File: src/rtl/placar_pkg.sv
// placar_pkg: FSM states, point values and flat-bus helpers shared by the
// scoreboard core and its BCD converter.
package placar_pkg;
  typedef enum logic [1:0] {IDLE, APPLY, CONVERT} state_t;
  localparam logic [1:0] PTS_UM = 2'd1;
  localparam logic [1:0] PTS_DOIS = 2'd2;
  localparam logic [1:0] PTS_TRES = 2'd3;
  function automatic int field_lsb(input int idx, input int w);
    return idx * w;
  endfunction
  // double-dabble correction applied to one digit before each shift
  function automatic logic [3:0] dabble(input logic [3:0] d);
    return d >= 4'd5 ? d + 4'd3 : d;
  endfunction
endpackage

File: src/rtl/bin_para_bcd_seq.sv
// bin_para_bcd_seq: iterative double-dabble, one input bit per cycle; done and
// bcd are valid together in the final shift cycle.
module bin_para_bcd_seq
  import placar_pkg::*;
#(
  parameter int SCORE_W = 7,
  parameter int DIGITS = 2
) (
  input  logic                  clk,
  input  logic                  rst_n,
  input  logic                  clr,
  input  logic                  start,
  input  logic [SCORE_W-1:0]    bin,
  output logic                  done,
  output logic [DIGITS*4-1:0]   bcd
);
  localparam int CNT_W = $clog2(SCORE_W + 1);
  localparam int SH_W = DIGITS * 4 + SCORE_W;
  logic [SH_W-1:0] sh, sh_nx;
  logic [DIGITS*4-1:0] adj;
  logic [CNT_W-1:0] cnt;
  logic active;
  for (genvar d = 0; d < DIGITS; d++) begin : g_dig
    assign adj[d*4 +: 4] = dabble(sh[SCORE_W + d*4 +: 4]);
  end
  // binary part and BCD part shift as one register
  assign sh_nx = {adj, sh[SCORE_W-1:0]} << 1;
  assign bcd = sh_nx[SCORE_W +: DIGITS*4];
  assign done = active && cnt == CNT_W'(SCORE_W - 1);
  always_ff @(posedge clk or negedge rst_n) begin
    if (!rst_n) begin
      sh <= '0;
      cnt <= '0;
      active <= 1'b0;
    end else if (clr) begin
      active <= 1'b0;
    end else if (start) begin
      sh <= {{(DIGITS*4){1'b0}}, bin};
      cnt <= '0;
      active <= 1'b1;
    end else if (active) begin
      sh <= sh_nx;
      cnt <= cnt + 1'b1;
      active <= !done;
    end
  end
endmodule

File: src/rtl/placar_times.sv
// placar_times: basketball scoreboard core; range-checked +/-1..3 updates per
// team followed by a sequential BCD conversion of the updated score.
module placar_times
  import placar_pkg::*;
#(
  parameter int NUM_TIMES = 2,
  parameter int SCORE_W = 7,
  parameter int MAX_SCORE = 99,
  parameter int DIGITS = 2,
  localparam int TSEL_W = $clog2(NUM_TIMES)
) (
  input  logic                          clk,
  input  logic                          rst_n,
  input  logic                          btn_um,
  input  logic                          btn_dois,
  input  logic                          btn_tres,
  input  logic                          sub,
  input  logic [TSEL_W-1:0]             sel_time,
  input  logic                          clear,
  output logic [NUM_TIMES*SCORE_W-1:0]  score_flat,
  output logic [NUM_TIMES*DIGITS*4-1:0] bcd_flat,
  output logic                          bcd_valid,
  output logic                          alerta,
  output logic                          busy
);
  localparam int XW = SCORE_W + 1;
  state_t state, state_nx;
  logic [2:0] btn, hist, press;
  logic [1:0] pts_q, pts_in;
  logic sub_q;
  logic [TSEL_W-1:0] sel_q;
  logic [SCORE_W-1:0] score [NUM_TIMES];
  logic [DIGITS*4-1:0] bcd [NUM_TIMES];
  logic [SCORE_W-1:0] cur, new_score;
  logic [XW-1:0] cur_x, pts_x, sum;
  logic multi, single, sel_ok, op_ok, latch, reject, accept, finish, conv_done;
  logic [DIGITS*4-1:0] conv_bcd;
  assign btn = {btn_tres, btn_dois, btn_um};
  assign press = btn & ~hist;
  assign multi = (press[0] & press[1]) | (press[0] & press[2]) | (press[1] & press[2]);
  assign single = |press & ~multi;
  assign pts_in = press[2] ? PTS_TRES : press[1] ? PTS_DOIS : PTS_UM;
  always_comb begin
    cur = '0;
    for (int i = 0; i < NUM_TIMES; i++) if (int'(sel_q) == i) cur = score[i];
  end
  // one extra bit so an add past MAX_SCORE cannot wrap before the compare
  assign sel_ok = int'(sel_q) < NUM_TIMES;
  assign cur_x = {1'b0, cur};
  assign pts_x = XW'(pts_q);
  assign sum = cur_x + pts_x;
  assign op_ok = sub_q ? pts_x <= cur_x : sum <= XW'(MAX_SCORE);
  assign new_score = sub_q ? cur - SCORE_W'(pts_q) : cur + SCORE_W'(pts_q);
  assign busy = state != IDLE;
  always_comb begin
    state_nx = state;
    latch = 1'b0;
    reject = 1'b0;
    accept = 1'b0;
    finish = 1'b0;
    if (clear) state_nx = IDLE;
    else
      case (state)
        IDLE: begin
          reject = multi;
          latch = single;
          state_nx = single ? APPLY : IDLE;
        end
        APPLY: begin
          accept = sel_ok & op_ok;
          reject = !(sel_ok & op_ok);
          state_nx = accept ? CONVERT : IDLE;
        end
        CONVERT: begin
          finish = conv_done;
          state_nx = conv_done ? IDLE : CONVERT;
        end
        default: state_nx = IDLE;
      endcase
  end
  always_ff @(posedge clk or negedge rst_n) begin
    if (!rst_n) begin
      state <= IDLE;
      hist <= '1;
      pts_q <= '0;
      sub_q <= 1'b0;
      sel_q <= '0;
      alerta <= 1'b0;
      bcd_valid <= 1'b0;
      for (int i = 0; i < NUM_TIMES; i++) begin
        score[i] <= '0;
        bcd[i] <= '0;
      end
    end else begin
      state <= state_nx;
      hist <= btn;
      alerta <= reject;
      bcd_valid <= finish;
      if (latch) begin
        pts_q <= pts_in;
        sub_q <= sub;
        sel_q <= sel_time;
      end
      for (int i = 0; i < NUM_TIMES; i++) begin
        if (clear) begin
          score[i] <= '0;
          bcd[i] <= '0;
        end else begin
          if (accept && int'(sel_q) == i) score[i] <= new_score;
          if (finish && int'(sel_q) == i) bcd[i] <= conv_bcd;
        end
      end
    end
  end
  bin_para_bcd_seq #(.SCORE_W(SCORE_W), .DIGITS(DIGITS)) u_conv (
    .clk   (clk),
    .rst_n (rst_n),
    .clr   (clear),
    .start (accept),
    .bin   (new_score),
    .done  (conv_done),
    .bcd   (conv_bcd)
  );
  for (genvar i = 0; i < NUM_TIMES; i++) begin : g_out
    assign score_flat[field_lsb(i, SCORE_W) +: SCORE_W] = score[i];
    assign bcd_flat[field_lsb(i, DIGITS*4) +: DIGITS*4] = bcd[i];
  end
endmodule

File: config.mk
export PLATFORM = asap7
export DESIGN_NAME = placar_times
export DESIGN_NICKNAME = d
export VERILOG_FILES = /design/src/rtl/placar_pkg.sv /design/src/rtl/bin_para_bcd_seq.sv /design/src/rtl/placar_times.sv
export SDC_FILE = /design/constraint.sdc
export NUM_CORES = 1
export LEC_CHECK = 0
export BUFFER_PORTS_ARGS = -buffer_cell BUFx4_ASAP7_75t_R
export CAP_MARGIN = 10
export CORE_AREA = 1.5 1.5 10.4 10.6
export CORNER = TC
export CTS_BUF_LIST = BUFx4_ASAP7_75t_R BUFx8_ASAP7_75t_R BUFx16f_ASAP7_75t_R
export DETAILED_ROUTE_END_ITERATION = 12
export DIE_AREA = 0 0 11.9 12.1
export PLACE_DENSITY = 0.95
export SLEW_MARGIN = 15
export SYNTH_ARGS = -nofsm -noshare
export SYNTH_HDL_FRONTEND = slang
export SYNTH_SLANG_ARGS = --single-unit
File: constraint.sdc
# times in ps, capacitances in fF
create_clock -name clk -period 810 [get_ports clk]
set_input_delay 81 -clock clk [delete_from_list [all_inputs] [get_ports clk]]
set_output_delay 81 -clock clk [all_outputs]
set_load 1 [all_outputs]
==> summary.md, run 1 <==
| Metric | Value |
|---|---|
| Detailed placement HPWL | 716 µm |
| Worst path bufs/invs | 1 |
| Distinct cells, synth | 31 |
| Status | complete, no violations |
| Critical-path cell list | INVx1, AO32x1, AND3x1, OA211x2, OR5x1, NAND2x2, OA22x2 |
| # H-tree levels | 3 |
| Fin. max-slew vios | 0 |
| Number of hold buffers added after cts | 0 |
| Final Hold Slack | 25.2 ps |
| Residual DRC count | 0 |
| Remaining antenna violation count | 0 |
| Tot Pwr | 292 µW |
| Critical path arrival | 563 ps |
| DIE AREA | 144 µm² |
| GRT Util Overall | 0.0850 |
| Maximum VDD drop | 1.47 mV |
| Post-CTS Resized | 0 |
| Initial Util | 0.616 |
| Final critical-path share of the clock period | 0.638 |
| Clk buf depth | 2 |
| First-pass GRT wire length | 1.58 mm |
| I/O pins | 41 |
| Cells after Synth | 348 |
| Post-Syn Area per Cell | 0.140 µm² |
| CP peak stage delay | 125 ps |
| Slew HR | 0.328 |
| Clk root buf | BUFx4 |
| Clock slew at reported path FFs | 24 ps |
| Seq/Total Area, Yosys | 0.468 |
| Die Height | 12.1 µm |
| Power density cells | 5090 nW/µm² |
| Most frequent cells in the layout | DFFASRHQNx1, TIEHIx1, INVx1, BUFx4, NAND2x1 |
| Kind of critical path | register to register |
| Die X | 11.9 µm |
| CTS tree | done |
| Mapped Area | 48.6 µm² |
| Cell area after layout | 57.4 µm² |
| First DRT Iteration DRCs | 88 |
| Port bufs | 40 |
| Maxcap violations | 0 |
| Min Clock Period, post-route | 517 ps |
| Vias per inst | 7.15 |
| Critical Path Fanout Max | 20 |
| Wirelength, routed | 976 µm |
| Leak | 43.0 nW |
| Routed wire per std cell | 1.91 µm |
| Post-DP Area | 55.8 µm² |
| Worst Tran Pin Value | 215 ps |
| Num CTS Buffers | 9 |
| Critical Path RT | 856 ps |
| Critical path launch point type | register |
| Vias post-DR | 3663 |
| Layout Area Growth over Synthesis | 18.0% |
| Worst-Skew Late Latency | 64 ps |
| Fin Clk Skew | 4.89 ps |
| Nets | 449 |
| Pin count of the biggest net entering global routing | 61 |
| N_diodes | 0 |
| Ys async rst share | 1.00 |
| Hold crit path type | input pin to register |
| Setup Buffers After CTS | 0 |
| Worst Setup End Kind | register |
| FP Rows | 33 |
| Finish-stage setup viols | 0 |
| Yosys warnings | 1 |
| DR pass1 iterations | 4 |
| Delay-heaviest family, CP | simple AND/OR/NAND/NOR gates |
| Share of post-route cells with drive strength above 1 | 0.294 |
| Ys flop type | DFFASRHQNx1 |
| RePlAce Congestion | 0.578 |
| Yosys reg bits | 60 |
| Slowest-stage cell, CP | DFFASRHQNx1 |
| Final global-route overflow total | 0 |
| Hold Fails Final Rpt | 0 |
| TritonCTS Sinks | 60 |
| Total Neg Setup Slack | 0 ps |
| Max Freq | 1930 MHz |
| Core area | 78.9 µm² |
| Number of global-route vias before repair | 3311 |
| RSZ-0062 raised after global routing | false |
[worst register-to-register path: stages (launching register included)]
cell and delay (ps):
DFFASRHQNx1 125, INVx1 78, AO32x1 55, AND3x1 23, OA211x2 43, OR5x1 86
NAND2x2 55, OA22x2 35
[kinds of logic after synthesis]
family                     after synthesis  synth area share
buffers and inverters                   75            0.0807
adders and majority gates                2           0.00540
and+or+nand+nor                        105             0.196
other                                    1          0.000900
xor gates and xnor gates                 7            0.0231
AOI/OAI and AO/OA                       98             0.226
DFF                                     60             0.468
[path summary, 6_finish.rpt]
path                         startpoint      endpoint  slack, ps  depth (start not counted)
setup / recovery                  sel_q  u_conv.sh[6]        293                          7
hold / removal                 btn_dois       hist[1]         25                          1
setup reg to reg                  sel_q  u_conv.sh[6]        293                          7
hold reg to reg            u_conv.sh[6]  u_conv.sh[7]         55                          1
max in group asynchronous         rst_n       hist[2]        693                          1
min in group asynchronous         rst_n  bcd_flat[10]         40                          1
[area by class of cell]
cell class / instances / area (µm²)
multi-input combinational: 212 / 21.9
clock buffer: 9 / 0.919
inverter: 58 / 2.54
clock inverter: 7 / 0.627
tie: 60 / 2.62
sequential: 60 / 22.7
timing repair buffer: 40 / 4.08
tap: 66 / 1.92
fill: 359 / 21.5
[metal layers]
layer  GRT usage  vias to the layer above  wire length [µm]
M6             0                        0                 0
M5        0.0265                        0                36
M2         0.189                     1950               303
M3         0.172                      354               496
M7             0                        -                 0
M4        0.0275                       56               140
M1             -                     1303                 -
[stage by stage]
stage | setup slack, ps | util | instances
detailed placement | 310 | 0.708 | 496
finish | 293 | 0.727 | 512
global placement | 317 | 0.708 | 496
CTS | 303 | 0.727 | 512
global route | 280 | 0.727 | 512
floorplan | 448 | - | 407
[synthesized netlist by cell type, drive strengths merged, types with 3 or more instances]
cell type,instances,share of area
DFFASRHQN,60,0.47
INV,58,0.052
NAND2,35,0.064
AO21,26,0.047
OA211,25,0.060
AND3,17,0.031
BUF,17,0.028
OA21,15,0.031
AND2,14,0.026
OR3,12,0.022
NOR2,10,0.018
OAI22,9,0.027
AO32,7,0.017
OR2,7,0.013
OAI21,6,0.014
AOI21,5,0.012
XNOR2,5,0.016
AND4,3,0.0063
AOI211,3,0.011
OR4,3,0.0063
OR5,3,0.0072
[flip-flops by register name (all words and copies together), names as in the netlist, 2 cells and up]
name        cells
bcd_flat       16
u_conv.cnt      3
u_conv.sh      15
pts_q           2
state           2
score_flat     14
hist            3
[where the power goes]
| part | internal (mW) | switching, mW |
|---|---|---|
| Clock | 0.0243 | 0.0374 |
| Sequential | 0.0838 | 0.0206 |
| Combinational | 0.0591 | 0.0665 |
| Total | 0.167 | 0.125 |
Note: power is estimated with default switching activity, not from simulation.
==> inputs of run 2 (changes only) <==
--- a/config.mk
+++ b/config.mk
@@ -7,12 +7,12 @@
 export LEC_CHECK = 0
 export BUFFER_PORTS_ARGS = -buffer_cell BUFx4_ASAP7_75t_R
 export CAP_MARGIN = 10
-export CORE_AREA = 1.5 1.5 10.4 10.6
+export CORE_AREA = 1.5 1.5 10.7 10.9
 export CORNER = TC
 export CTS_BUF_LIST = BUFx4_ASAP7_75t_R BUFx8_ASAP7_75t_R BUFx16f_ASAP7_75t_R
 export DETAILED_ROUTE_END_ITERATION = 12
-export DIE_AREA = 0 0 11.9 12.1
-export PLACE_DENSITY = 0.95
+export DIE_AREA = 0 0 12.2 12.4
+export PLACE_DENSITY = 0.92
 export SLEW_MARGIN = 15
 export SYNTH_ARGS = -nofsm -noshare
 export SYNTH_HDL_FRONTEND = slang
==> constraint.sdc (replaced) <==
# times in ps, capacitances in fF
create_clock -name clk -period 530 [get_ports clk]
set_input_delay 53 -clock clk [delete_from_list [all_inputs] [get_ports clk]]
set_output_delay 53 -clock clk [all_outputs]
set_load 1 [all_outputs]
==> run 2 against run 1 <==
Against the previous run: wire length fell by 0.10%; critical path depth stayed put; design area increased by 0.81%; worst hold slack lost 10 ps; fmax is 11% higher; first-iteration DRC count up 57%; total power up 53%; final cell count grew 1.4%; non-clock buffer count is 5 higher; sequential power increased by 51%; critical endpoint unchanged; highest routed layer unchanged.
==> summary.md, run 2 (same netlist as run 1, synthesis figures left out) <==
| Metric | Value |
|---|---|
| Remaining antenna violation count | 0 (unchanged) |
| M4 Track Usage GR | 0.0204 (-0.00703) |
| Internal | 261 µW (+56%) |
| Final global-route overflow total | 0 (unchanged) |
| R2R Setup Slk | 65 ps (-228 ps) |
| Die Height | 12.4 µm (+2.5%) |
| Fin Clk Skew | 4.25 ps (-0.645 ps) |
| Most frequent cells in the layout | DFFASRHQNx1, TIEHIx1, INVx1, BUFx4, NAND2x1 |
| Vias per inst | 6.98 (-2.4%) |
| Worst Setup End Kind | register |
| Layout Area Growth over Synthesis | 19.0% |
| Final critical-path share of the clock period | 0.877 (+0.239) |
| CTS tree | done |
| Number of global-route vias before repair | 3242 (-2.1%) |
| Pin count of the biggest net entering global routing | 61 (unchanged) |
| M4 wire len | 135 µm (-3.6%) |
| Detailed placement HPWL | 725 µm (+1.2%) |
| Delay-heaviest family, CP | simple AND/OR/NAND/NOR gates |
| Num CTS Buffers | 9 (unchanged) |
| Kind of critical path | register to register |
| Die X | 12.2 µm (+2.5%) |
| Finish-stage setup viols | 0 (unchanged) |
| First-pass GRT wire length | 1.55 mm (-1.9%) |
| Maxcap violations | 0 (unchanged) |
| Slew HR | 0.522 (+0.194) |
| Routed wire per std cell | 1.88 µm (-1.4%) |
| Nets | 454 (+1.1%) |
| Worst path bufs/invs | 1 (unchanged) |
| Worst Tran Pin Value | 153 ps (-62.1 ps) |
| Hold crit path type | input pin to async pin |
| Critical-path cell list | INVx1, AO32x1, AND3x1, OA211x2, OR5x1, NAND2x2, OA22x2 |
| Total Neg Setup Slack | 0 ps (unchanged) |
| Vias post-DR | 3625 (-1.0%) |
| Residual DRC count | 0 (unchanged) |
| Critical path arrival | 509 ps (-54 ps) |
| Number of hold buffers added after cts | 3 (+3) |
| Switching power share of the total | 0.417 (-0.00988) |
| Min Clock Period, post-route | 465 ps (-51.9 ps) |
| Critical R2R Launch | sel_q |
| # H-tree levels | 3 (unchanged) |
| Critical path launch point type | register |
| GRT Util Overall | 0.0785 (-0.00653) |
| Placed insts | 500 (+0.81%) |
| Initial Util | 0.577 (-0.0392) |
| Status | complete, no violations |
| Busiest grt layer | M2 |
| Slowest-stage cell, CP | DFFASRHQNx1 |
| Flop pwr share | 0.352 (-0.006) |
| Setup Buffers After CTS | 0 (unchanged) |
| Critical Path Fanout Max | 12 (-40%) |
| Wirelength, routed | 975 µm (-0.10%) |
| Clk buf depth | 2 (unchanged) |
| Share of post-route cells with drive strength above 1 | 0.302 (+0.00783) |
| FP Rows | 34 (+3.0%) |
| RSZ-0062 raised after global routing | false |
| Max reg flops | 16 (unchanged) |
| DR pass1 iterations | 3 (-1) |
| Critical Path RT | 574 ps (-282 ps) |
| Combinational group share of total power | 0.438 (+0.007) |
| Post-CTS Resized | 0 (unchanged) |
| Clock Power Share | 0.210 (-0.002) |
| Maximum VDD drop | 2.45 mV (+67%) |
| Leak | 43.4 nW (+1.0%) |
| Clock slew at reported path FFs | 22 ps (about the same) |
| Final cell count without fillers | 519 (+1.4%) |
| Clk root buf | BUFx4 |
| Port bufs | 40 (unchanged) |
| Power density cells | 7730 nW/µm² (+52%) |
| CP peak stage delay | 93 ps (-32 ps) |
| Worst-Skew Late Latency | 61 ps (-2 ps) |
| NetSw | 187 µW (+50%) |
| Fin. max-slew vios | 0 (unchanged) |
| Cells on worst reg2reg path | 7 (unchanged) |
| First DRT Iteration DRCs | 138 (+57%) |
| DIE AREA | 151 µm² (+5.1%) |
| Max Freq | 2150 MHz (+11%) |
| M3 WL | 502 µm (+1.2%) |
| Global-route M3 utilization | 0.164 (-0.00780) |
| I/O pins | 41 (unchanged) |
| R2r endpoint | u_conv.sh[6] |
| M2 WL | 304 µm (+0.33%) |
| RePlAce Congestion | 0.561 (-2.9%) |
| Grt M2 use | 0.175 (-0.0149) |
| Core area | 84.3 µm² (+6.8%) |
| N_diodes | 0 (unchanged) |
| TritonCTS Sinks | 60 (unchanged) |
| Hold Fails Final Rpt | 0 (unchanged) |
run 2: changes by cell type in the layout (fill, tap and decap cells not counted), sizes merged:
cell,before,now
BUF,49,55
INV,65,64
run 2: how the worst max path moves through the flow:
| stage | from | endpoint | slack [ps] | cells after the start |
|---|---|---|---|---|
| 2_1_floorplan | sel_q | u_conv.sh[4] | 168 | 9 |
| 3_3_place_gp | sel_q | u_conv.sh[6] | 87 | 7 |
| 3_5_place_dp | sel_q | u_conv.sh[6] | 79 | 7 |
| 4_1_cts | sel_q | u_conv.sh[6] | 69 | 7 |
| 5_1_grt | sel_q | u_conv.sh[6] | 54 | 7 |
| 6_report | sel_q | u_conv.sh[6] | 65 | 7 |
run 2: power groups by stage:
| stage | clock network (mW) | logic, mW | registers [mW] |
|---|---|---|---|
| 2_1_floorplan | 0 | 0.169 | 0.153 |
| 3_3_place_gp | 0 | 0.188 | 0.159 |
| 3_5_place_dp | 0 | 0.192 | 0.160 |
| 4_1_cts | 0.0939 | 0.194 | 0.157 |
| 5_1_grt | 0.0982 | 0.203 | 0.159 |
| 6_report | 0.0940 | 0.196 | 0.157 |
run 2: worst reg2reg max path, stage delays in order (launching register included):
cell and delay [ps]:
DFFASRHQNx1 93, INVx1 60, AO32x1 51, AND3x1 24, OA211x2 43, OR5x1 86, NAND2x2 56, OA22x2 35
run 2: per-stage QoR:
stage	hold slack (ps)	setup WS, ps	instance area [µm²]	power, mW	utilization
5_1_grt	14.1	54.1	57.8	0.460	0.686
3_5_place_dp	59.7	78.6	56.1	0.352	0.665
6_report	15.1	65.0	57.8	0.447	0.686
2_1_floorplan	26.3	168	51.2	0.322	-
3_3_place_gp	58.1	86.8	56.1	0.347	0.665
4_1_cts	15.2	68.8	57.8	0.445	0.686
run 2: final cells by class:
class / count / area [µm²]
fillers: 424 / 26.4
flip-flops and latches: 60 / 22.7
multi-input cells: 212 / 21.9
repair buffers: 45 / 4.48
tie cells: 60 / 2.62
inverters: 58 / 2.54
well taps: 68 / 1.98
clock buffers: 10 / 1.09
clock inverters: 6 / 0.467
run 2: metal layers:
metal,part of all wire,up-vias
M7,0,-
M6,0,0
M5,0.033,0
M4,0.14,40
M3,0.51,305
M2,0.31,1967
M1,-,1313
==> inputs of run 3 (changes only) <==
--- a/config.mk
+++ b/config.mk
@@ -10,9 +10,10 @@
 export CORE_AREA = 1.5 1.5 10.7 10.9
 export CORNER = TC
 export CTS_BUF_LIST = BUFx4_ASAP7_75t_R BUFx8_ASAP7_75t_R BUFx16f_ASAP7_75t_R
+export CTS_CLUSTER_DIAMETER = 5
 export DETAILED_ROUTE_END_ITERATION = 12
 export DIE_AREA = 0 0 12.2 12.4
-export PLACE_DENSITY = 0.92
+export PLACE_DENSITY_LB_ADDON = 0.12
 export SLEW_MARGIN = 15
 export SYNTH_ARGS = -nofsm -noshare
 export SYNTH_HDL_FRONTEND = slang
==> run 3 against run 2 <==
Against the previous run: total power fell by 0.55%; die area did not move; flip-flop and latch count did not move; sequential power barely moved; worst setup slack improved by 6.3 ps; largest power group unchanged; highest routed layer unchanged; first-iteration DRC count fell by 30%; clock skew fell by 0.11 ps; sequential share of layout area barely moved; worst hold slack got worse by 6.3 ps.
==> summary.md, run 3 (same netlist as run 1, synthesis figures left out) <==
| Metric | Value |
|---|---|
| Hold Fails Final Rpt | 0 (unchanged) |
| Worst-Skew Late Latency | 62 ps (about the same) |
| Maxcap violations | 0 (unchanged) |
| Critical Path Fanout Max | 13 (+1) |
| Critical-path cell list | BUFx3, AND2x4, AO32x1, AND3x1, OA211x2, OR5x1, NAND2x2, OA22x2 |
| RePlAce Congestion | 0.566 (+0.89%) |
| Clk root buf | BUFx4 |
| Vias per inst | 6.90 (-1.2%) |
| Critical Path RT | 574 ps (about the same) |
| # H-tree levels | 3 (unchanged) |
| Hold crit path type | input pin to async pin |
| Clock slew at reported path FFs | 21 ps (-2 ps) |
| RSZ-0062 raised after global routing | false |
| Post-CTS Resized | 0 (unchanged) |
| Core area | 84.3 µm² (unchanged) |
| Die X | 12.2 µm (unchanged) |
| First DRT Iteration DRCs | 97 (-30%) |
| Slowest-stage cell, CP | DFFASRHQNx1 |
| R2R Setup Slk | 71 ps (+6 ps) |
| Vias post-DR | 3576 (-1.4%) |
| Residual DRC count | 0 (unchanged) |
| Setup Buffers After CTS | 0 (unchanged) |
| Status | complete, no violations |
| Final global-route overflow total | 0 (unchanged) |
| Share of post-route cells with drive strength above 1 | 0.300 (-0.00155) |
| Finish-stage setup viols | 0 (unchanged) |
| Kind of critical path | register to register |
| Max Freq | 2180 MHz (+1.4%) |
| N_diodes | 0 (unchanged) |
| Clk buf depth | 2 (unchanged) |
| Pin count of the biggest net entering global routing | 61 (unchanged) |
| Maximum VDD drop | 2.11 mV (-14%) |
| DR pass1 iterations | 4 (+1) |
| Port bufs | 40 (unchanged) |
| Cells on worst reg2reg path | 8 (+1) |
| Worst Tran Pin Value | 166 ps (+12.8 ps) |
| Tot Pwr | 445 µW (-0.55%) |
| Number of global-route vias before repair | 3117 (-3.9%) |
| Fillers | 444 (+4.7%) |
| Post-DP Area | 56.1 µm² (unchanged) |
| Slew HR | 0.482 (-0.0399) |
| Total Neg Setup Slack | 0 ps (unchanged) |
| FP Rows | 34 (unchanged) |
| Leak | 43.4 nW (-0.14%) |
| Placed insts | 500 (unchanged) |
| Layout Area Growth over Synthesis | 18.8% |
| CP peak stage delay | 87 ps (-6 ps) |
| Worst Setup End Kind | register |
| Power density cells | 7700 nW/µm² (-0.45%) |
| Number of hold buffers added after cts | 3 (unchanged) |
| GRT Util Overall | 0.0789 (+0.000367) |
| Fin. max-slew vios | 0 (unchanged) |
| Initial Util | 0.577 (unchanged) |
| Critical path arrival | 503 ps (-6 ps) |
| I/O pins | 41 (unchanged) |
| Final critical-path share of the clock period | 0.865 (-0.0119) |
| Most frequent cells in the layout | DFFASRHQNx1, TIEHIx1, INVx1, BUFx4, NAND2x1 |
| Max reg flops | 16 (unchanged) |
| First-pass GRT wire length | 1.54 mm (-0.84%) |
| Wirelength, routed | 967 µm (-0.82%) |
| Die Height | 12.4 µm (unchanged) |
| Routed wire per std cell | 1.87 µm (-0.63%) |
| Detailed placement HPWL | 717 µm (-1.0%) |
| Num CTS Buffers | 9 (unchanged) |
| Min Clock Period, post-route | 459 ps (-6.31 ps) |
| DIE AREA | 151 µm² (unchanged) |
| Fin Clk Skew | 4.14 ps (-0.108 ps) |
| Nets | 454 (unchanged) |
| TritonCTS Sinks | 60 (unchanged) |
| Critical path launch point type | register |
| Critical R2R Launch | sel_q |
| Cell area after layout | 57.8 µm² (-0.10%) |
| Worst setup path start | sel_q |
| CTS tree | done |
| Remaining antenna violation count | 0 (unchanged) |
| Final cell count without fillers | 518 (-0.19%) |
==> run 3: cell count changes in the layout (fill, tap and decap cells not counted), sizes merged <==
cell,before,now
INV,64,62
BUF,55,56
==> run 3: through the flow <==
stage,setup slack [ps],hold WS (ps),utilization
2_1_floorplan,168,26.3,-
3_3_place_gp,91.1,57.0,0.665
3_5_place_dp,84.1,57.1,0.665
4_1_cts,76.0,14.4,0.686
5_1_grt,61.8,11.0,0.686
6_report,71.3,8.88,0.686
==> run 3: power breakdown <==
part / internal [mW] / switching [mW]
Combinational: 0.0911 / 0.104
Sequential: 0.128 / 0.0284
Clock: 0.0431 / 0.0498
Total: 0.262 / 0.182
==> run 3: cell type report <==
cell class | count | area [µm²] | share of cell area
Tap cell | 68 | 1.98 | 0.0343
Multi-Input combinational cell | 212 | 21.9 | 0.379
Inverter | 58 | 2.54 | 0.0439
Sequential cell | 60 | 22.7 | 0.394
Tie cell | 60 | 2.62 | 0.0454
Timing Repair Buffer | 45 | 4.48 | 0.0775
Clock buffer | 11 | 1.20 | 0.0207
Clock inverter | 4 | 0.306 | 0.00530
==> run 3: worst paths after layout <==
path                                 to
max                        u_conv.sh[6]
min                            pts_q[0]
max reg2reg                u_conv.sh[6]
min reg2reg                u_conv.sh[7]
max in group asynchronous       hist[0]
min in group clk                hist[1]
==> run 3: metal layers <==
layer | track usage | vias up | wire, µm
M7 | 0 | - | 0
M6 | 0 | 0 | 0
M5 | 0.0195 | 0 | 23
M4 | 0.0267 | 34 | 131
M3 | 0.154 | 261 | 467
M2 | 0.186 | 1969 | 344
M1 | - | 1312 | -
==> run 3: critical path: cells and delay by family, from the launching register on <==
kind	cells	cell delay [ps]
simple gates	4	190
flops	1	87
buf+inv	1	44
compound gates	3	114
